===== src/rtl/sync_fifo_prog_if.sv =====
// Handshake/status bundle for sync_fifo_prog.
// Master drives write/read requests, flush and the programmable levels.
// Slave (the FIFO) returns data, occupancy, status flags and handshake pulses.
interface sync_fifo_prog_if #(
  parameter int FIFO_WIDTH = 16,
  parameter int FIFO_DEPTH = 8,
  parameter int CNT_W      = $clog2(FIFO_DEPTH + 1)
);
  logic                  flush;
  logic                  wr_en;
  logic [FIFO_WIDTH-1:0] data_in;
  logic                  rd_en;
  logic [CNT_W-1:0]      af_level;
  logic [CNT_W-1:0]      ae_level;
  logic [FIFO_WIDTH-1:0] data_out;
  logic [CNT_W-1:0]      count;
  logic                  full;
  logic                  almostfull;
  logic                  empty;
  logic                  almostempty;
  logic                  wr_ack;
  logic                  overflow;
  logic                  underflow;

  modport master (
    output flush, wr_en, data_in, rd_en, af_level, ae_level,
    input  data_out, count, full, almostfull, empty, almostempty,
           wr_ack, overflow, underflow
  );

  modport slave (
    input  flush, wr_en, data_in, rd_en, af_level, ae_level,
    output data_out, count, full, almostfull, empty, almostempty,
           wr_ack, overflow, underflow
  );
endinterface


===== src/rtl/sync_fifo_prog.sv =====
// Single-clock FIFO, arbitrary depth, programmable almost-full/empty, flush, std/FWFT read.
// Latency: write visible to reads 1 cycle after the write edge; std read data 1 cycle after rd_en edge.
// Backpressure: writes refused when full unless a read is accepted the same cycle; reads refused when empty.
// Ports: clk/rst_n plain; bus (slave modport) carries flush, wr_en/data_in, rd_en,
//   af_level/ae_level in and data_out, count, full/almostfull/empty/almostempty,
//   wr_ack/overflow/underflow (registered one-cycle pulses) out.
module sync_fifo_prog #(
  parameter int FIFO_WIDTH = 16,
  parameter int FIFO_DEPTH = 8,
  parameter bit FWFT       = 1'b0,
  parameter int CNT_W      = $clog2(FIFO_DEPTH + 1)
) (
  input  logic            clk,
  input  logic            rst_n,
  sync_fifo_prog_if.slave bus
);

  localparam int              PTR_W   = $clog2(FIFO_DEPTH);
  localparam logic [CNT_W-1:0] DEPTH_C = CNT_W'(FIFO_DEPTH);
  localparam logic [PTR_W-1:0] LAST_C  = PTR_W'(FIFO_DEPTH - 1);

  logic [FIFO_WIDTH-1:0] mem_q [FIFO_DEPTH];

  logic [PTR_W-1:0] wr_ptr_q, wr_ptr_d;
  logic [PTR_W-1:0] rd_ptr_q, rd_ptr_d;
  logic [CNT_W-1:0] count_q, count_d;
  logic             wr_ack_q, wr_ack_d;
  logic             overflow_q, overflow_d;
  logic             underflow_q, underflow_d;

  logic full, empty, wr_acc, rd_acc, mem_we;

  // Explicit wrap so non-power-of-two depths never index past the array.
  function automatic logic [PTR_W-1:0] ptr_inc(input logic [PTR_W-1:0] p);
    return (p == LAST_C) ? '0 : p + 1'b1;
  endfunction

  assign full   = (count_q == DEPTH_C);
  assign empty  = (count_q == '0);
  // Read acceptance only looks at registered occupancy: no write-to-read bypass.
  assign rd_acc = bus.rd_en & ~empty;
  // A full FIFO still takes a write when a read frees a slot in the same cycle.
  assign wr_acc = bus.wr_en & (~full | rd_acc);
  assign mem_we = wr_acc & ~bus.flush;

  always_comb begin
    wr_ptr_d    = wr_ptr_q;
    rd_ptr_d    = rd_ptr_q;
    count_d     = count_q;
    wr_ack_d    = wr_acc;
    overflow_d  = bus.wr_en & ~wr_acc;
    underflow_d = bus.rd_en & ~rd_acc;
    if (bus.flush) begin
      wr_ptr_d    = '0;
      rd_ptr_d    = '0;
      count_d     = '0;
      wr_ack_d    = 1'b0;
      overflow_d  = 1'b0;
      underflow_d = 1'b0;
    end else begin
      if (wr_acc) wr_ptr_d = ptr_inc(wr_ptr_q);
      if (rd_acc) rd_ptr_d = ptr_inc(rd_ptr_q);
      count_d = count_q + CNT_W'(wr_acc) - CNT_W'(rd_acc);
    end
  end

  always_ff @(posedge clk or negedge rst_n) begin
    if (!rst_n) begin
      wr_ptr_q    <= '0;
      rd_ptr_q    <= '0;
      count_q     <= '0;
      wr_ack_q    <= 1'b0;
      overflow_q  <= 1'b0;
      underflow_q <= 1'b0;
    end else begin
      wr_ptr_q    <= wr_ptr_d;
      rd_ptr_q    <= rd_ptr_d;
      count_q     <= count_d;
      wr_ack_q    <= wr_ack_d;
      overflow_q  <= overflow_d;
      underflow_q <= underflow_d;
    end
  end

  // Storage needs no reset: pointers/count define which entries are live.
  always_ff @(posedge clk) begin
    if (mem_we) mem_q[wr_ptr_q] <= bus.data_in;
  end

  generate
    if (FWFT) begin : g_fwft
      assign bus.data_out = empty ? '0 : mem_q[rd_ptr_q];
    end else begin : g_std
      logic [FIFO_WIDTH-1:0] dout_q;
      always_ff @(posedge clk or negedge rst_n) begin
        if (!rst_n)                   dout_q <= '0;
        else if (rd_acc && !bus.flush) dout_q <= mem_q[rd_ptr_q];
      end
      assign bus.data_out = dout_q;
    end
  endgenerate

  assign bus.count       = count_q;
  assign bus.full        = full;
  assign bus.empty       = empty;
  assign bus.almostfull  = (count_q >= bus.af_level) & ~full;
  assign bus.almostempty = (count_q <= bus.ae_level) & ~empty;
  assign bus.wr_ack      = wr_ack_q;
  assign bus.overflow    = overflow_q;
  assign bus.underflow   = underflow_q;

endmodule


===== src/flat_wrapper.sv =====
// flat-port wrapper written by rule: the top's interface ports become plain ports
module sync_fifo_prog_flat 
#(
  parameter int FIFO_WIDTH = 16,
  parameter int FIFO_DEPTH = 8,
  parameter bit FWFT       = 1'b0,
  parameter int CNT_W      = $clog2(FIFO_DEPTH + 1)
)
  (clk, rst_n, bus_flush, bus_wr_en, bus_data_in, bus_rd_en, bus_af_level, bus_ae_level, bus_data_out, bus_count, bus_full, bus_almostfull, bus_empty, bus_almostempty, bus_wr_ack, bus_overflow, bus_underflow);
  sync_fifo_prog_if #(.FIFO_WIDTH(FIFO_WIDTH), .FIFO_DEPTH(FIFO_DEPTH), .CNT_W(CNT_W)) bus_i ();
  input  logic clk;
  input  logic rst_n;
  input wire logic [$bits(bus_i.flush)-1:0] bus_flush;
  input wire logic [$bits(bus_i.wr_en)-1:0] bus_wr_en;
  input wire logic [$bits(bus_i.data_in)-1:0] bus_data_in;
  input wire logic [$bits(bus_i.rd_en)-1:0] bus_rd_en;
  input wire logic [$bits(bus_i.af_level)-1:0] bus_af_level;
  input wire logic [$bits(bus_i.ae_level)-1:0] bus_ae_level;
  output wire logic [$bits(bus_i.data_out)-1:0] bus_data_out;
  output wire logic [$bits(bus_i.count)-1:0] bus_count;
  output wire logic [$bits(bus_i.full)-1:0] bus_full;
  output wire logic [$bits(bus_i.almostfull)-1:0] bus_almostfull;
  output wire logic [$bits(bus_i.empty)-1:0] bus_empty;
  output wire logic [$bits(bus_i.almostempty)-1:0] bus_almostempty;
  output wire logic [$bits(bus_i.wr_ack)-1:0] bus_wr_ack;
  output wire logic [$bits(bus_i.overflow)-1:0] bus_overflow;
  output wire logic [$bits(bus_i.underflow)-1:0] bus_underflow;
  assign bus_i.flush = bus_flush;
  assign bus_i.wr_en = bus_wr_en;
  assign bus_i.data_in = bus_data_in;
  assign bus_i.rd_en = bus_rd_en;
  assign bus_i.af_level = bus_af_level;
  assign bus_i.ae_level = bus_ae_level;
  assign bus_data_out = bus_i.data_out;
  assign bus_count = bus_i.count;
  assign bus_full = bus_i.full;
  assign bus_almostfull = bus_i.almostfull;
  assign bus_empty = bus_i.empty;
  assign bus_almostempty = bus_i.almostempty;
  assign bus_wr_ack = bus_i.wr_ack;
  assign bus_overflow = bus_i.overflow;
  assign bus_underflow = bus_i.underflow;
  sync_fifo_prog #(.FIFO_WIDTH(FIFO_WIDTH), .FIFO_DEPTH(FIFO_DEPTH), .FWFT(FWFT), .CNT_W(CNT_W)) u_core (.clk(clk), .rst_n(rst_n), .bus(bus_i));
endmodule

===== config.mk =====
export PLATFORM = asap7
export DESIGN_NAME = sync_fifo_prog_flat
export DESIGN_NICKNAME = d
export VERILOG_FILES = /design/src/rtl/sync_fifo_prog_if.sv /design/src/rtl/sync_fifo_prog.sv /design/src/flat_wrapper.sv
export SDC_FILE = /design/constraint.sdc
export NUM_CORES = 1
export LEC_CHECK = 0
export ABC_AREA = 1
export BUFFER_PORTS_ARGS = -buffer_cell BUFx2_ASAP7_75t_R
export CAP_MARGIN = 0
export CORE_AREA = 0.5 0.5 17.3 17.5
export CORNER = BC
export CTS_CLUSTER_SIZE = 28
export DETAILED_ROUTE_END_ITERATION = 10
export DIE_AREA = 0 0 17.8 18
export PLACE_DENSITY = 0.67
export SYNTH_ARGS = -nofsm -noshare
export SYNTH_HDL_FRONTEND = slang
export SYNTH_SLANG_ARGS = --single-unit

===== constraint.sdc =====
# times in ps, capacitances in fF
create_clock -name clk -period 210 [get_ports clk]
set_input_delay 42 -clock clk [delete_from_list [all_inputs] [get_ports clk]]
set_output_delay 42 -clock clk [all_outputs]
set_load 1 [all_outputs]

===== asap7_excerpts/config.mk =====
# From asap7/config.mk (excerpt)
# A value set with ?= is a default, which the design's own settings replace.
export DONT_USE_CELLS          = *x1p*_ASAP7* *xp*_ASAP7*
export DONT_USE_CELLS          += SDF* ICG*
export IO_PLACER_H             ?= M4
export IO_PLACER_V             ?= M5
export PLACE_DENSITY ?= 0.60
export MIN_ROUTING_LAYER       ?= M2
export MIN_CLK_ROUTING_LAYER   ?= M4
export MAX_ROUTING_LAYER       ?= M7

===== asap7_excerpts/tech.lef =====
# From asap7/lef/asap7_tech_1x_201209.lef (excerpt)
LAYER M2
  TYPE ROUTING ;
  DIRECTION HORIZONTAL ;
  WIDTH 0.018 ;
  PITCH 0.045 0.036 ;
END M2
LAYER M3
  TYPE ROUTING ;
  DIRECTION VERTICAL ;
  PITCH 0.036 ;
  WIDTH 0.018 ;
END M3
LAYER M4
  TYPE ROUTING ;
  DIRECTION HORIZONTAL ;
  PITCH 0.048 ;
  WIDTH 0.024 ;
END M4
LAYER M5
  TYPE ROUTING ;
  DIRECTION VERTICAL ;
  PITCH 0.048 ;
  WIDTH 0.024 ;
END M5
LAYER M6
  TYPE ROUTING ;
  DIRECTION HORIZONTAL ;
  PITCH 0.064 ;
  WIDTH 0.032 ;
END M6
LAYER M7
  TYPE ROUTING ;
  DIRECTION VERTICAL ;
  PITCH 0.064 ;
  WIDTH 0.032 ;
  TYPE ROUTING ;
  DIRECTION VERTICAL ;
END M7
# From asap7/lef/asap7sc7p5t_28_R_1x_220121a.lef (excerpt)
SITE asap7sc7p5t
  CLASS CORE ;
  SIZE 0.054 BY 0.270 ;
END asap7sc7p5t

===== asap7_excerpts/setRC.tcl =====
# From asap7/setRC.tcl (excerpt)
# kohm/um and fF/um, for estimates until the routed wires are extracted.
set_layer_rc -layer M2 -resistance 4.62311E-02 -capacitance 1.84542E-01
set_layer_rc -layer M3 -resistance 3.63251E-02 -capacitance 1.53955E-01
set_layer_rc -layer M4 -resistance 2.03083E-02 -capacitance 1.89434E-01
set_layer_rc -layer M5 -resistance 1.93005E-02 -capacitance 1.71593E-01
set_layer_rc -layer M6 -resistance 1.18619E-02 -capacitance 1.76146E-01
set_layer_rc -layer M7 -resistance 1.25311E-02 -capacitance 1.47030E-01
set_wire_rc -signal -resistance 3.23151E-02 -capacitance 1.73323E-01
set_wire_rc -clock -resistance 5.13971E-02 -capacitance 1.44549E-01

===== asap7_excerpts/cells.lib =====
/* Excerpt of the cell library that the flow read, with its values unchanged. Cells: for some kinds
   of gate, the type with the most instances after synthesis of run 1. Some cells of the worst setup
   path after synthesis of run 1 are included. Some of that path's arcs have their delay table, with
   only the index points near the path's slews and loads. Further tables are examples, with their
   first few index points only. Units and nominal conditions, the same in each file, are given once.
   Everything else is left out. */
/* asap7/lib/NLDM/asap7sc7p5t_AO_RVT_FF_nldm_211120.lib.gz */
library (asap7sc7p5t_AO_RVT_FF_nldm_211120) {
  delay_model : table_lookup;
  capacitive_load_unit (1,ff);
  leakage_power_unit : "1pW";
  time_unit : "1ps";
  voltage_unit : "1V";
  nom_temperature : 0;
  nom_voltage : 0.77;
  operating_conditions (PVT_0P77V_0C) {
    process : 1;
    temperature : 0;
    voltage : 0.77;
  }
  lu_table_template (delay_template_7x7_x1) {
    variable_1 : input_net_transition;
    variable_2 : total_output_net_capacitance;
  }
  power_lut_template (power_template_7x7_x1) {
    variable_1 : input_transition_time;
    variable_2 : total_output_net_capacitance;
  }
  cell (AO21x1_ASAP7_75t_R) {
    area : 0.08748;
    leakage_power () {
      value : 82.0151;
    }
    pin (Y) {
      direction : output;
      function : "(A1 * A2) + (B)";
      internal_power () {
        related_pin : "B";
        when : "(!A1 * !A2)";
        rise_power (power_template_7x7_x1) {
          index_1 ("5, 10");
          index_2 ("0.72, 1.44, 2.88");
          values ( \
            "0.124563, 0.130423, 0.135505", \
            "0.118582, 0.123404, 0.128664" \
          );
        }
      }
    }
    pin (A1) {
      direction : input;
      capacitance : 0.620008;
      rise_capacitance : 0.620008;
      fall_capacitance : 0.611597;
    }
    pin (A2) {
      direction : input;
      capacitance : 0.634173;
      rise_capacitance : 0.634173;
      fall_capacitance : 0.634001;
    }
    pin (B) {
      direction : input;
      capacitance : 0.634463;
      rise_capacitance : 0.626818;
      fall_capacitance : 0.634463;
    }
  }
  cell (AOI21x1_ASAP7_75t_R) {
    area : 0.11664;
    pin (Y) {
      direction : output;
      function : "(!A1 * !B) + (!A2 * !B)";
      timing () {
        related_pin : "A2";
        timing_sense : negative_unate;
        timing_type : combinational;
        cell_rise (delay_template_7x7_x1) {
          index_1 ("10, 20");
          index_2 ("2.88, 5.76, 11.52");
          values ( \
            "14.3608, 21.6687, 36.3202", \
            "16.7629, 24.143, 38.7732" \
          );
        }
      }
    }
    pin (A1) {
      direction : input;
      capacitance : 1.23979;
      rise_capacitance : 1.22328;
      fall_capacitance : 1.23979;
    }
    pin (A2) {
      direction : input;
      capacitance : 1.08977;
      rise_capacitance : 1.08884;
      fall_capacitance : 1.08977;
    }
    pin (B) {
      direction : input;
      capacitance : 1.24162;
      rise_capacitance : 1.24162;
      fall_capacitance : 1.23913;
    }
  }
}
/* asap7/lib/NLDM/asap7sc7p5t_INVBUF_RVT_FF_nldm_220122.lib.gz */
library (asap7sc7p5t_INVBUF_RVT_FF_nldm_211120) {
  lu_table_template (delay_template_7x7_x1) {
    variable_1 : input_net_transition;
    variable_2 : total_output_net_capacitance;
  }
  cell (BUFx12f_ASAP7_75t_R) {
    area : 0.26244;
    pin (Y) {
      direction : output;
      function : "A";
      timing () {
        related_pin : "A";
        timing_sense : positive_unate;
        timing_type : combinational;
        cell_rise (delay_template_7x7_x1) {
          index_1 ("5, 10, 20");
          index_2 ("5.76, 11.52, 23.04");
          values ( \
            "11.7695, 13.6289, 16.8438", \
            "13.2901, 15.1454, 18.3575", \
            "15.7783, 17.655, 20.8807" \
          );
        }
      }
    }
    pin (A) {
      direction : input;
      capacitance : 2.60175;
      rise_capacitance : 2.60175;
      fall_capacitance : 2.59691;
    }
  }
  cell (INVx1_ASAP7_75t_R) {
    area : 0.04374;
    leakage_power () {
      value : 32.6162;
    }
    pin (Y) {
      direction : output;
      function : "!A";
    }
    pin (A) {
      direction : input;
      capacitance : 0.683716;
      rise_capacitance : 0.683678;
      fall_capacitance : 0.683716;
    }
  }
}
/* asap7/lib/NLDM/asap7sc7p5t_OA_RVT_FF_nldm_211120.lib.gz */
library (asap7sc7p5t_OA_RVT_FF_nldm_211120) {
  cell (OAI21x1_ASAP7_75t_R) {
    area : 0.11664;
    leakage_power () {
      value : 91.5746;
    }
    pin (Y) {
      direction : output;
      function : "(!A1 * !A2) + (!B)";
    }
    pin (A1) {
      direction : input;
      capacitance : 1.23921;
      rise_capacitance : 1.23921;
      fall_capacitance : 1.22492;
    }
    pin (A2) {
      direction : input;
      capacitance : 1.07892;
      rise_capacitance : 1.07761;
      fall_capacitance : 1.07892;
    }
    pin (B) {
      direction : input;
      capacitance : 1.37889;
      rise_capacitance : 1.37827;
      fall_capacitance : 1.37889;
    }
  }
}
/* asap7/lib/NLDM/asap7sc7p5t_SIMPLE_RVT_FF_nldm_211120.lib.gz */
library (asap7sc7p5t_SIMPLE_RVT_FF_nldm_250407) {
  lu_table_template (delay_template_7x7) {
    variable_1 : input_net_transition;
    variable_2 : total_output_net_capacitance;
  }
  cell (AND3x1_ASAP7_75t_R) {
    area : 0.08748;
    pin (Y) {
      direction : output;
      function : "(A * B * C)";
      timing () {
        related_pin : "A";
        timing_sense : positive_unate;
        timing_type : combinational;
        cell_rise (delay_template_7x7) {
          index_1 ("40, 80");
          index_2 ("0.72, 1.44, 2.88");
          values ( \
            "23.2598, 25.891, 30.4629", \
            "28.0943, 30.7526, 35.2763" \
          );
        }
      }
    }
    pin (A) {
      direction : input;
      capacitance : 0.653322;
      rise_capacitance : 0.652422;
      fall_capacitance : 0.653322;
    }
    pin (B) {
      direction : input;
      capacitance : 0.612447;
      rise_capacitance : 0.612447;
      fall_capacitance : 0.601276;
    }
    pin (C) {
      direction : input;
      capacitance : 0.645417;
      rise_capacitance : 0.645417;
      fall_capacitance : 0.633478;
    }
  }
  cell (NOR2x1_ASAP7_75t_R) {
    area : 0.08748;
    cell_leakage_power : 45.8729;
    leakage_power () {
      value : 45.8729;
    }
    pin (Y) {
      direction : output;
      function : "(!A * !B)";
    }
    pin (A) {
      direction : input;
      capacitance : 1.08944;
      rise_capacitance : 1.05275;
      fall_capacitance : 1.08944;
    }
    pin (B) {
      direction : input;
      capacitance : 1.10419;
      rise_capacitance : 1.10419;
      fall_capacitance : 1.10223;
    }
  }
  cell (NOR2x2_ASAP7_75t_R) {
    area : 0.1458;
    pin (Y) {
      direction : output;
      function : "(!A * !B)";
      timing () {
        related_pin : "A";
        timing_sense : negative_unate;
        timing_type : combinational;
        cell_rise (delay_template_7x7) {
          index_1 ("20, 40");
          index_2 ("1.44, 2.88");
          values ( \
            "9.58337, 11.9701", \
            "11.6661, 14.6001" \
          );
        }
      }
    }
    pin (A) {
      direction : input;
      capacitance : 2.10831;
      rise_capacitance : 2.03878;
      fall_capacitance : 2.10831;
    }
    pin (B) {
      direction : input;
      capacitance : 2.22658;
      rise_capacitance : 2.22658;
      fall_capacitance : 2.22236;
    }
  }
}
/* asap7/lib/NLDM/asap7sc7p5t_SEQ_RVT_FF_nldm_220123.lib */
library (asap7sc7p5t_SEQ_RVT_FF_nldm_220123) {
  lu_table_template (delay_template_7x7) {
    variable_1 : input_net_transition;
    variable_2 : total_output_net_capacitance;
  }
  power_lut_template (passive_power_template_7x1) {
    variable_1 : input_transition_time;
  }
  cell (DFFASRHQNx1_ASAP7_75t_R) {
    area : 0.37908;
    pin (QN) {
      direction : output;
      function : "IQN";
      timing () {
        related_pin : "CLK";
        timing_sense : non_unate;
        timing_type : rising_edge;
        cell_fall (delay_template_7x7) {
          index_1 ("5, 10");
          index_2 ("5.76, 11.52, 23.04");
          values ( \
            "56.3899, 71.9257, 99.6584", \
            "57.9249, 73.4601, 101.169" \
          );
        }
      }
    }
    pin (CLK) {
      direction : input;
      capacitance : 0.503152;
      rise_capacitance : 0.503152;
      fall_capacitance : 0.502958;
    }
    pin (D) {
      direction : input;
      capacitance : 0.623429;
      rise_capacitance : 0.623429;
      fall_capacitance : 0.620511;
    }
    pin (RESETN) {
      direction : input;
      capacitance : 0.802909;
      rise_capacitance : 0.802909;
      fall_capacitance : 0.800303;
    }
    pin (SETN) {
      direction : input;
      capacitance : 1.16446;
      rise_capacitance : 1.16211;
      fall_capacitance : 1.16446;
    }
    ff (IQN,IQNN) {
      clear : "!SETN";
      clocked_on : "CLK";
      next_state : "!D";
      preset : "!RESETN";
    }
  }
  cell (DFFHQNx1_ASAP7_75t_R) {
    area : 0.2916;
    leakage_power () {
      value : 150.698;
    }
    pin (QN) {
      direction : output;
      function : "IQN";
    }
    pin (CLK) {
      direction : input;
      capacitance : 0.52201;
      rise_capacitance : 0.517449;
      fall_capacitance : 0.52201;
      internal_power () {
        when : "(!D * !QN)";
        fall_power (passive_power_template_7x1) {
          index_1 ("5, 10");
          values ( \
            "0.729938, 0.724046" \
          );
        }
      }
    }
    pin (D) {
      direction : input;
      capacitance : 0.62135;
      rise_capacitance : 0.62135;
      fall_capacitance : 0.619256;
    }
    ff (IQN,IQNN) {
      clocked_on : "CLK";
      next_state : "!D";
    }
  }
}

Use of the excerpt's cells after synthesis of run 1
{ "synth_cells_by_type": {"columns": ["cell", "count", "total_area_um2"], "rows": [
  ["INVx1", 177, 7.742],
  ["AO21x1", 133, 11.635],
  ["DFFHQNx1", 128, 37.325],
  ["NOR2x1", 89, 7.786],
  ["OAI21x1", 84, 9.798],
  ["AOI21x1", 70, 8.165],
  ["NOR2x2", 53, 7.727],
  ["DFFASRHQNx1", 29, 10.993],
  ["AND3x1", 21, 1.837],
  ["BUFx12f", 10, 2.624],
  ["types not in the excerpt (22)", 187, 18.794],
  ["all cells", 981, 124.426]
]} }

Slew, load and delay along the worst setup path after synthesis of run 1
No wires, ideal clock.
{ "synth_launch": {"path_kind": "register to register", "launch_clk_at_ps": 0.0} }
{ "synth_arcs": {"columns": ["cell", "arc", "edges", "input_transition_ps", "load_cap_fF", "cell_delay_ps", "out_arrival_ps"], "rows": [
  ["DFFASRHQNx1", "CLK->QN", "rise->fall", 0.0, 8.20, 61.4, 61.4],
  ["NAND2x2", "B->Y", "fall->rise", 51.6, 5.57, 24.8, 86.3],
  ["NOR2x2", "A->Y", "rise->fall", 29.3, 2.72, 14.5, 100.8],
  ["AOI21x1", "A2->Y", "fall->rise", 16.0, 6.57, 25.2, 126.0],
  ["AND3x1", "A->Y", "rise->rise", 43.2, 1.33, 25.9, 151.9],
  ["BUFx6f", "A->Y", "rise->rise", 13.4, 12.17, 18.5, 170.4],
  ["BUFx12f", "A->Y", "rise->rise", 15.7, 18.45, 18.5, 188.9],
  ["BUFx12f", "A->Y", "rise->rise", 14.6, 10.89, 16.1, 205.0],
  ["AOI21x1", "A2->Y", "rise->fall", 10.2, 2.11, 9.9, 214.9],
  ["NOR2x2", "A->Y", "fall->rise", 22.0, 0.62, 8.4, 223.3]
]} }
{ "synth_capture": {"arrival_ps": 223.3, "required_ps": 194.6, "setup_slack_ps": -28.7} }

==> parameters.txt, run 1 <==
Parameter                              Value

Status
  Status ... finished, violations left
  Violations in the final reports ... setup timing

Route
  WL final ... roughly 2.7 mm
  Avg Vias per Cell ... 6.752
  Wire length on M2 ... between 1 and 1.5 mm
  WL/cell ... 2.097 um
  Detailed-routed wire length on M3 ... 1.325 mm
  Number of iterations in the first detailed-routing pass ... 4
  M4 routed WL ... about 250 um
  Iteration-0 DRC Markers ... 206
  Post-detailed-route DRC marker count ... 0
  Residual antenna-violating net count after detailed routing ... 0
  Via total after detailed routing ... slightly below 9000

Pwr
  Leak pwr ... 0.1025 uW
  Power per cell area ... 32460 mW/mm2
  Peak supply drop ... 11.64 mV

Worst setup path
  Critical setup path kind ... reg2out
  Required time of the critical path ... 168 ps
  Worst path arrival time ... 208 ps
  Slowest-stage cell, CP ... DFFASRHQNx1_ASAP7_75t_R
  Category of the worst setup path capture point ... output port
  Sequence of cells on the critical path ... BUFx3 -> OA211x2 -> AO221x1 -> AOI21x1 -> BUFx3
  Max incr delay on CP ... 51 ps
  Crit path max fanout ... 4
  Cell repeated most along the worst path ... BUFx3_ASAP7_75t_R
  Type of element launching the critical path ... register

Floorplanning
  Horizontal die dimension ... 17.80 um
  Ports placed on the boundary ... 56
  Number of standard-cell rows in the floorplan ... 62
  Height of the die ... ~18 um
  Core region area ... 280.2 um2
  Initial Util ... 44.40%
  Die outline area ... ~320 um2

Cells and area
  Antenna cell count ... 0
  Share of layout cells above drive strength 1 ... 36.60%
  # nets final ... 1181
  Post-synthesis to final-layout area growth ... 24.92%
  Area of the multi-input gates ... 68.23 um2
  Fillers ... 1435
  Post-Route Utilization ... 55.47%
  Register cell area after layout ... 48.32 um2
  Non-Filler Cell Area, Final ... ~160 um2

Placement
  Final weighted congestion in routability-driven placement ... 0.5625
  DP Area ... 137.6 um2
  IO Port Bufs ... 55
  DP Wirelength ... 1.772 mm

Timing
  Final Max Slew Viols ... 0
  Maximum clock frequency ... between 4000 and 5000 MHz
  Transition time at the pin with the least slew margin ... between 100 and 150 ps
  Portion of the clock cycle consumed by the worst path in the final layout ... 119.0%
  Final period demand of the worst path ... 249.8 ps
  Setup clock skew after layout ... between 8 and 9 ps
  Setup_tns ... -3217 ps
  Worst path setup slack after routing ... -39.84 ps
  Hold Violations, Final ... 0
  Relative slew slack ... 55.81%
  Setup-failing EPs final ... about 140
  Setup repair after global routing missed its margin ... true

Clocking
  CTS max path bufs ... 2
  Clock latency on the worst-skew pair ... 67 ps
  Clock slew at the register clock pins of the worst setup and hold paths ... 16 ps
  Max H-tree Level ... 4
  Root buffer cell ... BUFx4_ASAP7_75t_R
  TritonCTS clock tree ... done
  Total clock buffers created by CTS ... 17
  Number of sinks handled by clock tree synthesis ... 157

Synth
  Syn Inst Count ... approximately 1000
  Library cells used by synthesis ... 32
  Cell types with the largest area share after synthesis ... DFFHQNx1_ASAP7_75t_R (30%), AO21x1_ASAP7_75t_R (9.4%), DFFASRHQNx1_ASAP7_75t_R (8.8%)
  Cell types with the highest counts after synthesis ... INVx1_ASAP7_75t_R (177), AO21x1_ASAP7_75t_R (133), DFFHQNx1_ASAP7_75t_R (128), NOR2x1_ASAP7_75t_R (89)
  Part of the Yosys area used for sequential elements ... 38.83%
  Synthesis-stage register bit count ... around 160
  Average footprint of a synthesized cell ... approximately 0.13 um2
  Dominant synthesized flop cell ... DFFHQNx1_ASAP7_75t_R
  Syn. warnings ... 1
  Share of synthesized registers carrying an async set or reset ... 18.47%
  Area fraction of the dominant cell type after synthesis ... 30.00%
  Area of the mapped netlist ... approximately 120 um2
  Cell with the most instances after synthesis ... INVx1_ASAP7_75t_R
  Synth area leader ... DFFHQNx1_ASAP7_75t_R

Worst hold path
  Path class of the lowest-slack min-delay path ... in2reg

Global route
  Leftover overflow at the end of global routing ... 0
  Via count of the first global-routing pass ... 7664
  Total global routing track utilization ... about 10%
  Maximum number of pins on one net before global-route repair ... 45
  Wire length of the first global-routing pass ... around 4 mm

Run
  MaxCap Viol Count ... 0
## layout make-up
class	instances	area share, %
clock buffer	20	2.495
clock inverter	12	1.323
inverter	178	5.121
multi-input combinational	584	43.90
sequential	157	31.09
tap	124	2.326
tie	29	0.8161
timing repair buffer	184	12.94
## where the power goes
part           switching [uW]  total [uW]  internal [uW]
sequential                209        1860           1650
combinational            1120        2120           1000
clock                     506        1070            559
total                    1830        5040           3210
## cells by family after synthesis
family,count (synthesis),share of synthesized area (%)
adders and majority gates,1,0.1640
buffers and inverters,239,12.12
other,1,0.03515
DFF,157,38.83
xor gates and xnor gates,2,0.2578
and+or+nand+nor,266,21.77
AOI/OAI and AO/OA,315,26.82
## layer usage
layer	vias up	GRT usage, %	part of all wire (%)
M1	3385	-	-
M2	4854	25.10	41
M3	420	19.84	49
M4	38	2.417	9.3
M5	0	1.922	1.1
M6	0	0	0
M7	-	0	0
## worst max-delay path, delay by kind of cell, from the launching register on
| family | cells | cell delay, ps |
|---|---|---|
| compound gates | 3 | 55 |
| flops | 1 | 51 |
| buf+inv | 2 | 34 |
## metrics by stage
step	hold slack, ps	total power (uW)	setup slack (ps)	std cells
2_1_floorplan	25.10	3515	-26.41	1009
3_3_place_gp	39.26	3819	-0.6381	1196
3_5_place_dp	39.14	3835	-3.116	1196
4_1_cts	0.1200	4932	-37.53	1256
5_1_grt	0.6229	5199	-47.23	1288
6_report	3.035	5045	-39.84	1288
## state kept, by name (all words and copies together), names as in the netlist
name                  flops
u_core.mem_q            128
u_core.bus.underflow      1
u_core.bus.overflow       1
u_core.bus.count          4
u_core.wr_ptr_q           3
u_core.bus.wr_ack         1
u_core.rd_ptr_q           3
u_core.bus.data_out      16
## final timing paths
path                                                    start                                 end  slack [ps]  cells past startpoint
setup / recovery                u_core.bus.count[1]$_DFF_PN0_                      bus_almostfull         -40                      5
hold / removal                                 bus_data_in[7]        u_core.mem_q[2][7]$_DFFE_PP_           3                      3
setup reg to reg                u_core.bus.count[3]$_DFF_PN0_        u_core.mem_q[0][9]$_DFFE_PP_         -32                     13
hold reg to reg            u_core.bus.data_out[3]$_DFFE_PN0P_  u_core.bus.data_out[3]$_DFFE_PN0P_          39                      1
max in group asynchronous                               rst_n  u_core.bus.data_out[4]$_DFFE_PN0P_         178                      2
min in group asynchronous                               rst_n  u_core.bus.data_out[8]$_DFFE_PN0P_           5                      2
## placed cells by master (no fill, tap or decap), drive strengths merged, types with 21 or more instances in the layout
master | synthesis | final
AND3 | 21 | 21
TIEHI | 1 | 29
OAI21 | 84 | 84
BUF | 61 | 204
NOR2 | 142 | 142
DFFHQN | 128 | 128
NAND2 | 95 | 95
DFFASRHQN | 29 | 29
INV | 178 | 186
AOI21 | 70 | 70
AO21 | 133 | 133
## timing repair
item                                   4_1_cts  5_1_grt
pin swaps                                   40       77
endpoints found under the hold margin       41        4
setup endpoints to repair                   37      152
hold buffers                                15        3
resized for setup                           27      107
setup buffers                                8       27
cloned                                       6        7
Power figures use the tool's default switching activity.
==> run 2: changes to the inputs <==
--- a/config.mk
+++ b/config.mk
@@ -6,6 +6,7 @@
 export NUM_CORES = 1
 export LEC_CHECK = 0
 export ABC_AREA = 1
+export ABC_CLOCK_PERIOD_IN_PS = 260
 export BUFFER_PORTS_ARGS = -buffer_cell BUFx2_ASAP7_75t_R
 export CAP_MARGIN = 0
 export CORE_AREA = 0.5 0.5 17.3 17.5
@@ -13,7 +14,7 @@
 export CTS_CLUSTER_SIZE = 28
 export DETAILED_ROUTE_END_ITERATION = 10
 export DIE_AREA = 0 0 17.8 18
-export PLACE_DENSITY = 0.67
+export PLACE_DENSITY = 0.64
 export SYNTH_ARGS = -nofsm -noshare
 export SYNTH_HDL_FRONTEND = slang
 export SYNTH_SLANG_ARGS = --single-unit
==> constraint.sdc (replaced) <==
# times in ps, capacitances in fF
create_clock -name clk -period 260 [get_ports clk]
set_input_delay 52 -clock clk [delete_from_list [all_inputs] [get_ports clk]]
set_output_delay 52 -clock clk [all_outputs]
set_load 1 [all_outputs]
==> run 2 against run 1 <==
The run now ends clean. Setup slack better by 50 ps. Worst hold slack better by 0.32 ps. Global-route usage is 0.59 points lower. Cell count is 7.0% lower. Utilization is 7.4 points lower. First-iteration DRC count is 51% lower. Die area stayed put. Clock skew is 4.7 ps lower. Sequential power is 19% lower. Non-clock buffer count is 90 lower. Critical path type unchanged. Critical endpoint unchanged. Largest power group is now registers.
==> parameters.txt, run 2 (synthesis gave the netlist of run 1 again) <==
Parameter                              Value

Status
  Status ... finished clean

Timing
  Portion of the clock cycle consumed by the worst path in the final layout ... roughly 96%
  Final period demand of the worst path ... 249.8 ps
  Hold Violations, Final ... 0
  Setup clock skew after layout ... 3.963 ps
  Setup-failing EPs final ... 0
  Setup repair after global routing missed its margin ... false
  Transition time at the pin with the least slew margin ... 119.6 ps
  Final Max Slew Viols ... 0
  Setup_tns ... 0 ps
  Relative slew slack ... 62.63%
  Maximum clock frequency ... 4003 MHz
  Worst path setup slack after routing ... 10.19 ps

Floorplanning
  Initial Util ... between 40% and 50%
  Die outline area ... 320.4 um2
  Height of the die ... between 15 and 20 um
  Ports placed on the boundary ... 56
  Horizontal die dimension ... around 18 um
  Core region area ... 280.2 um2
  Number of standard-cell rows in the floorplan ... 62

Clocking
  Root buffer cell ... BUFx4_ASAP7_75t_R
  TritonCTS clock tree ... done
  Max H-tree Level ... 4
  Total clock buffers created by CTS ... 17
  Clock slew at the register clock pins of the worst setup and hold paths ... 13 ps
  Clock latency on the worst-skew pair ... 64 ps
  CTS max path bufs ... 2
  Number of sinks handled by clock tree synthesis ... roughly 160

Placement
  Final weighted congestion in routability-driven placement ... 0.5419
  Worst slack at placement ... 21.10 ps
  IO Port Bufs ... 55
  DP Wirelength ... 1.590 mm

Pwr
  Leak pwr ... 0.07684 uW
  Power per cell area ... 28220 mW/mm2
  Peak supply drop ... approximately 7.8 mV

Worst setup path
  Category of the worst setup path capture point ... output port
  Required time of the critical path ... 208 ps
  Depth of the most critical reg-to-reg path ... 8
  Critical register-to-register path endpoint ... u_core.mem_q[4][3]$_DFFE_PP_
  Worst reg2reg path startpoint ... u_core.bus.count[1]$_DFF_PN0_
  Type of element launching the critical path ... register
  R2R setup slack ... around 16 ps
  Worst path arrival time ... 198 ps
  Crit path max fanout ... 4
  Critical setup path kind ... reg2out

Route
  WL/cell ... around 2.0 um
  Avg Vias per Cell ... ~6.7
  Iteration-0 DRC Markers ... just over 100
  Residual antenna-violating net count after detailed routing ... 0
  Post-detailed-route DRC marker count ... 0
  Via total after detailed routing ... 7998
  Number of iterations in the first detailed-routing pass ... 2
  WL final ... 2.408 mm

Global route
  Leftover overflow at the end of global routing ... 0
  Total global routing track utilization ... 9.505%
  Via count of the first global-routing pass ... 7182
  Maximum number of pins on one net before global-route repair ... between 40 and 50
  Wire length of the first global-routing pass ... 3.787 mm

Worst hold path
  Launch instance of the worst min-delay path ... bus_rd_en
  Number of cells on the worst hold path ... 2
  Path class of the lowest-slack min-delay path ... in2reg
  Worst hold path endpoint ... u_core.bus.underflow$_DFF_PN0_

Run
  MaxCap Viol Count ... 0

Cells and area
  Share of layout cells above drive strength 1 ... 19.65%
  Area of the multi-input gates ... slightly above 60 um2
  Register cell area after layout ... 48.32 um2
  Leading cell type in the layout, fill and taps excluded ... INVx1_ASAP7_75t_R
  Post-synthesis to final-layout area growth ... 8.343%
  Most frequent cells in the layout ... INVx1_ASAP7_75t_R (176), AO21x1_ASAP7_75t_R (133), DFFHQNx1_ASAP7_75t_R (128), NOR2x1_ASAP7_75t_R (89), OAI21x1_ASAP7_75t_R (84)
  Number of flip-flops under the largest register name ... 128
  # nets final ... roughly 1100
  Antenna cell count ... 0
  Fillers ... 1490
  Largest Register ... u_core.mem_q
==> run 2: layout make-up <==
| cell class | count | area share (%) |
|---|---|---|
| clock inverter | 9 | 0.5516 |
| tie | 29 | 0.9409 |
| sequential | 157 | 35.84 |
| timing repair buffer | 94 | 5.840 |
| inverter | 178 | 5.840 |
| tap | 124 | 2.682 |
| clock buffer | 23 | 3.007 |
| multi-input combinational | 584 | 45.30 |
==> run 2: report_power, final <==
group / internal [uW] / switching [uW] / leakage (uW)
combinational: 685 / 811 / 0.0489
clock: 442 / 367 / 0.00428
sequential: 1340 / 163 / 0.0236
==> run 2: worst max path at each step <==
stage | slack [ps] | end | from | cells past startpoint
final | 10 | bus_almostfull | u_core.bus.count[0]$_DFF_PN0_ | 5
after global routing | 0.4 | bus_almostempty | u_core.bus.count[2]$_DFF_PN0_ | 6
after CTS | 0.9 | bus_almostfull | u_core.bus.count[0]$_DFF_PN0_ | 5
after detailed placement | 21 | u_core.mem_q[0][3]$_DFFE_PP_ | u_core.bus.count[0]$_DFF_PN0_ | 7
after global placement | 23 | u_core.mem_q[0][3]$_DFFE_PP_ | u_core.bus.count[0]$_DFF_PN0_ | 7
after floorplan | 21 | u_core.mem_q[6][0]$_DFFE_PP_ | u_core.bus.count[1]$_DFF_PN0_ | 9
==> run 2: stage by stage <==
stage / total power (uW) / util (%) / instances / hold WS (ps) / cell area, um2
after floorplan: 2791 / - / 1009 / 35.10 / 125.7
after global placement: 2987 / 46.14 / 1159 / 39.25 / 129.3
after detailed placement: 2995 / 46.14 / 1159 / 39.35 / 129.3
after CTS: 3806 / 48.00 / 1195 / 1.531 / 134.5
after global routing: 3929 / 48.11 / 1198 / 0.09123 / 134.8
final: 3804 / 48.11 / 1198 / 3.357 / 134.8
==> run 2: what timing repair did <==
item                                   in CTS  in global routing
endpoints found under the hold margin       1                  0
gates resized for setup                     2                  1
setup endpoints to repair                   2                  2
setup buffers                               3                  3
hold buffers                                1                  0
==> run 2: critical path, stage by stage (launching register included) <==
cell	delay, ps
DFFASRHQNx1_ASAP7_75t_R	43
BUFx3_ASAP7_75t_R	19
OA211x2_ASAP7_75t_R	26
AO221x1_ASAP7_75t_R	24
AOI21x1_ASAP7_75t_R	9
BUFx2_ASAP7_75t_R	14
==> run 2: layer usage <==
layer	vias up	GRT usage (%)	routed length [um]
M1	3205	-	-
M2	4386	23.73	1042
M3	369	18.58	1136
M4	38	2.101	189
M5	0	2.024	39
M6	0	0	0
M7	-	0	0
==> run 3: changes to the inputs <==
--- a/config.mk
+++ b/config.mk
@@ -7,10 +7,11 @@
 export LEC_CHECK = 0
 export ABC_AREA = 1
 export ABC_CLOCK_PERIOD_IN_PS = 260
-export BUFFER_PORTS_ARGS = -buffer_cell BUFx2_ASAP7_75t_R
+export BUFFER_PORTS_ARGS = -buffer_cell BUFx4_ASAP7_75t_R
 export CAP_MARGIN = 0
 export CORE_AREA = 0.5 0.5 17.3 17.5
 export CORNER = BC
+export CTS_BUF_LIST = BUFx16f_ASAP7_75t_R
 export CTS_CLUSTER_SIZE = 28
 export DETAILED_ROUTE_END_ITERATION = 10
 export DIE_AREA = 0 0 17.8 18
==> run 3 against run 2 <==
Clock power is 36% higher. Sequential power hardly changed. Cell count is 0.67% lower. Non-clock buffer count is 8 lower. Critical path depth is 1 higher. Global-route usage hardly changed. Setup slack worse by 2.7 ps. Critical path type unchanged.
==> parameters.txt, run 3 (synthesis gave the netlist of run 1 again) <==
Parameter                              Value

Timing
  Setup repair after global routing missed its margin ... false
  Setup_tns ... 0 ps
  Transition time at the pin with the least slew margin ... 102.3 ps
  Relative slew slack ... 68.03%
  Setup-failing EPs final ... 0
  Hold Violations, Final ... 0
  Final period demand of the worst path ... 252.5 ps
  Final Max Slew Viols ... 0
  Setup clock skew after layout ... 6.250 ps
  Portion of the clock cycle consumed by the worst path in the final layout ... a little over nine tenths
  Maximum clock frequency ... around 4000 MHz

Route
  Post-detailed-route DRC marker count ... 0
  Via total after detailed routing ... 8013
  Residual antenna-violating net count after detailed routing ... 0
  Iteration-0 DRC Markers ... between 150 and 200
  WL/cell ... between 2 and 2.5 um
  Number of iterations in the first detailed-routing pass ... 4
  WL final ... between 2 and 2.5 mm
  Avg Vias per Cell ... 6.734

Pwr
  Power per cell area ... between 20000 and 30000 mW/mm2
  Clock power share ... 26.7%
  Internal power component ... 2750 uW
  Peak supply drop ... slightly below 10 mV
  Net Sw Frac ... 33.55%
  Leak pwr ... 0.08016 uW
  Power share of the sequential group ... between 30 and 40%
  Switching power total ... 1389 uW
  Power share of the combinational group ... 37.0%

Worst setup path
  Type of element launching the critical path ... register
  Critical setup path kind ... reg2out
  Critical register-to-register path endpoint ... u_core.mem_q[6][7]$_DFFE_PP_
  Worst reg2reg path startpoint ... u_core.bus.count[0]$_DFF_PN0_
  Depth of the most critical reg-to-reg path ... 7
  R2R setup slack ... slightly below 20 ps
  Category of the worst setup path capture point ... output port
  Crit path max fanout ... 5
  Worst path arrival time ... approximately 200 ps
  Required time of the critical path ... approximately 210 ps

Placement
  IO Port Bufs ... 55
  Final weighted congestion in routability-driven placement ... 0.5385
  DP Wirelength ... 1.586 mm

Cells and area
  Post-synthesis to final-layout area growth ... 10.96%
  Leading cell type in the layout, fill and taps excluded ... INVx1_ASAP7_75t_R
  # nets final ... 1083
  Largest Register ... u_core.mem_q
  Share of layout cells above drive strength 1 ... 18.48%
  Most frequent cells in the layout ... INVx1_ASAP7_75t_R (181), AO21x1_ASAP7_75t_R (133), DFFHQNx1_ASAP7_75t_R (128), NOR2x1_ASAP7_75t_R (89)
  Post-Route Utilization ... 49.27%
  Number of flip-flops under the largest register name ... roughly 130
  Antenna cell count ... 0

Clocking
  Count of hold-fix buffers inserted at cts ... 0
  CTS max path bufs ... 2
  Root buffer cell ... BUFx16f_ASAP7_75t_R
  Clock latency on the worst-skew pair ... 49 ps
  TritonCTS clock tree ... done
  Number of sinks handled by clock tree synthesis ... 157
  Total clock buffers created by CTS ... 17
  Clock slew at the register clock pins of the worst setup and hold paths ... between 9 and 10 ps
  Max H-tree Level ... 4

Floorplanning
  Height of the die ... 18 um
  Ports placed on the boundary ... 56
  Initial Util ... 44.40%
  Die outline area ... 320.4 um2
  Core region area ... 280.2 um2
  Number of standard-cell rows in the floorplan ... 62
  Horizontal die dimension ... ~18 um

Global route
  Via count of the first global-routing pass ... 7179
  Wire length of the first global-routing pass ... 3.783 mm
  Maximum number of pins on one net before global-route repair ... 68
  Total global routing track utilization ... 9.479%
  Leftover overflow at the end of global routing ... 0

Status
  Status ... finished clean

Run
  MaxCap Viol Count ... 0

Worst hold path
  Path class of the lowest-slack min-delay path ... in2async
run 3: power groups by stage:
stage / clock network (uW) / logic (uW) / registers, uW
floorplan: 0 / 1280 / 1510
global placement: 0 / 1500 / 1530
detailed placement: 0 / 1510 / 1530
CTS: 1110 / 1520 / 1510
global route: 1140 / 1610 / 1520
finish: 1100 / 1530 / 1500
run 3: layout make-up:
cell class | instances | area, um2
well taps | 124 | 3.616
multi-input cells | 584 | 61.00
tie cells | 29 | 1.268
flip-flops and latches | 157 | 48.32
fillers | 1453 | 142.2
clock inverters | 13 | 1.064
inverters | 178 | 7.873
repair buffers | 86 | 8.821
clock buffers | 19 | 6.094
run 3: worst max-delay path by stage:
stage,end,startpoint,cells after the start
after floorplan,u_core.mem_q[6][0]$_DFFE_PP_,u_core.bus.count[1]$_DFF_PN0_,9
after global placement,u_core.mem_q[0][5]$_DFFE_PP_,u_core.bus.count[0]$_DFF_PN0_,7
after detailed placement,u_core.mem_q[0][8]$_DFFE_PP_,u_core.bus.count[0]$_DFF_PN0_,7
after CTS,bus_almostempty,u_core.bus.count[3]$_DFF_PN0_,6
after global routing,bus_almostempty,u_core.bus.count[3]$_DFF_PN0_,6
final,bus_almostempty,u_core.bus.count[3]$_DFF_PN0_,6
run 3: per-layer routing:
| metal | vias up | global-route usage [%] | wire length [um] |
|---|---|---|---|
| M1 | 3189 | - | - |
| M5 | 2 | 1.806 | 33 |
| M2 | 4442 | 24.52 | 1063 |
| M7 | - | 0 | 0 |
| M3 | 341 | 17.87 | 1124 |
| M6 | 0 | 0 | 0 |
| M4 | 39 | 2.222 | 175 |
run 3: critical path, cell delays in order, from the launching register on:
cell and delay, ps:
DFFASRHQNx1_ASAP7_75t_R 54, BUFx3_ASAP7_75t_R 24, NAND2x1_ASAP7_75t_R 13, NOR2x1_ASAP7_75t_R 16, AOI21x1_ASAP7_75t_R 12, OA21x2_ASAP7_75t_R 16, BUFx4_ASAP7_75t_R 17
run 3: repair_timing:
action / CTS / global route
gates resized for setup: 0 / 1
setup endpoints to repair: 0 / 1
setup buffers: 0 / 4
run 3: through the flow:
stage	instances	power, uW	cell area (um2)	hold slack [ps]	setup slack [ps]
2_1_floorplan	1009	2791	125.7	35.10	21.27
3_3_place_gp	1154	3031	130.5	39.25	22.38
3_5_place_dp	1154	3042	130.5	39.24	18.37
4_1_cts	1186	4133	137.7	11.78	3.768
5_1_grt	1190	4270	138.1	11.28	0.7283
6_report	1190	4139	138.1	12.45	7.485
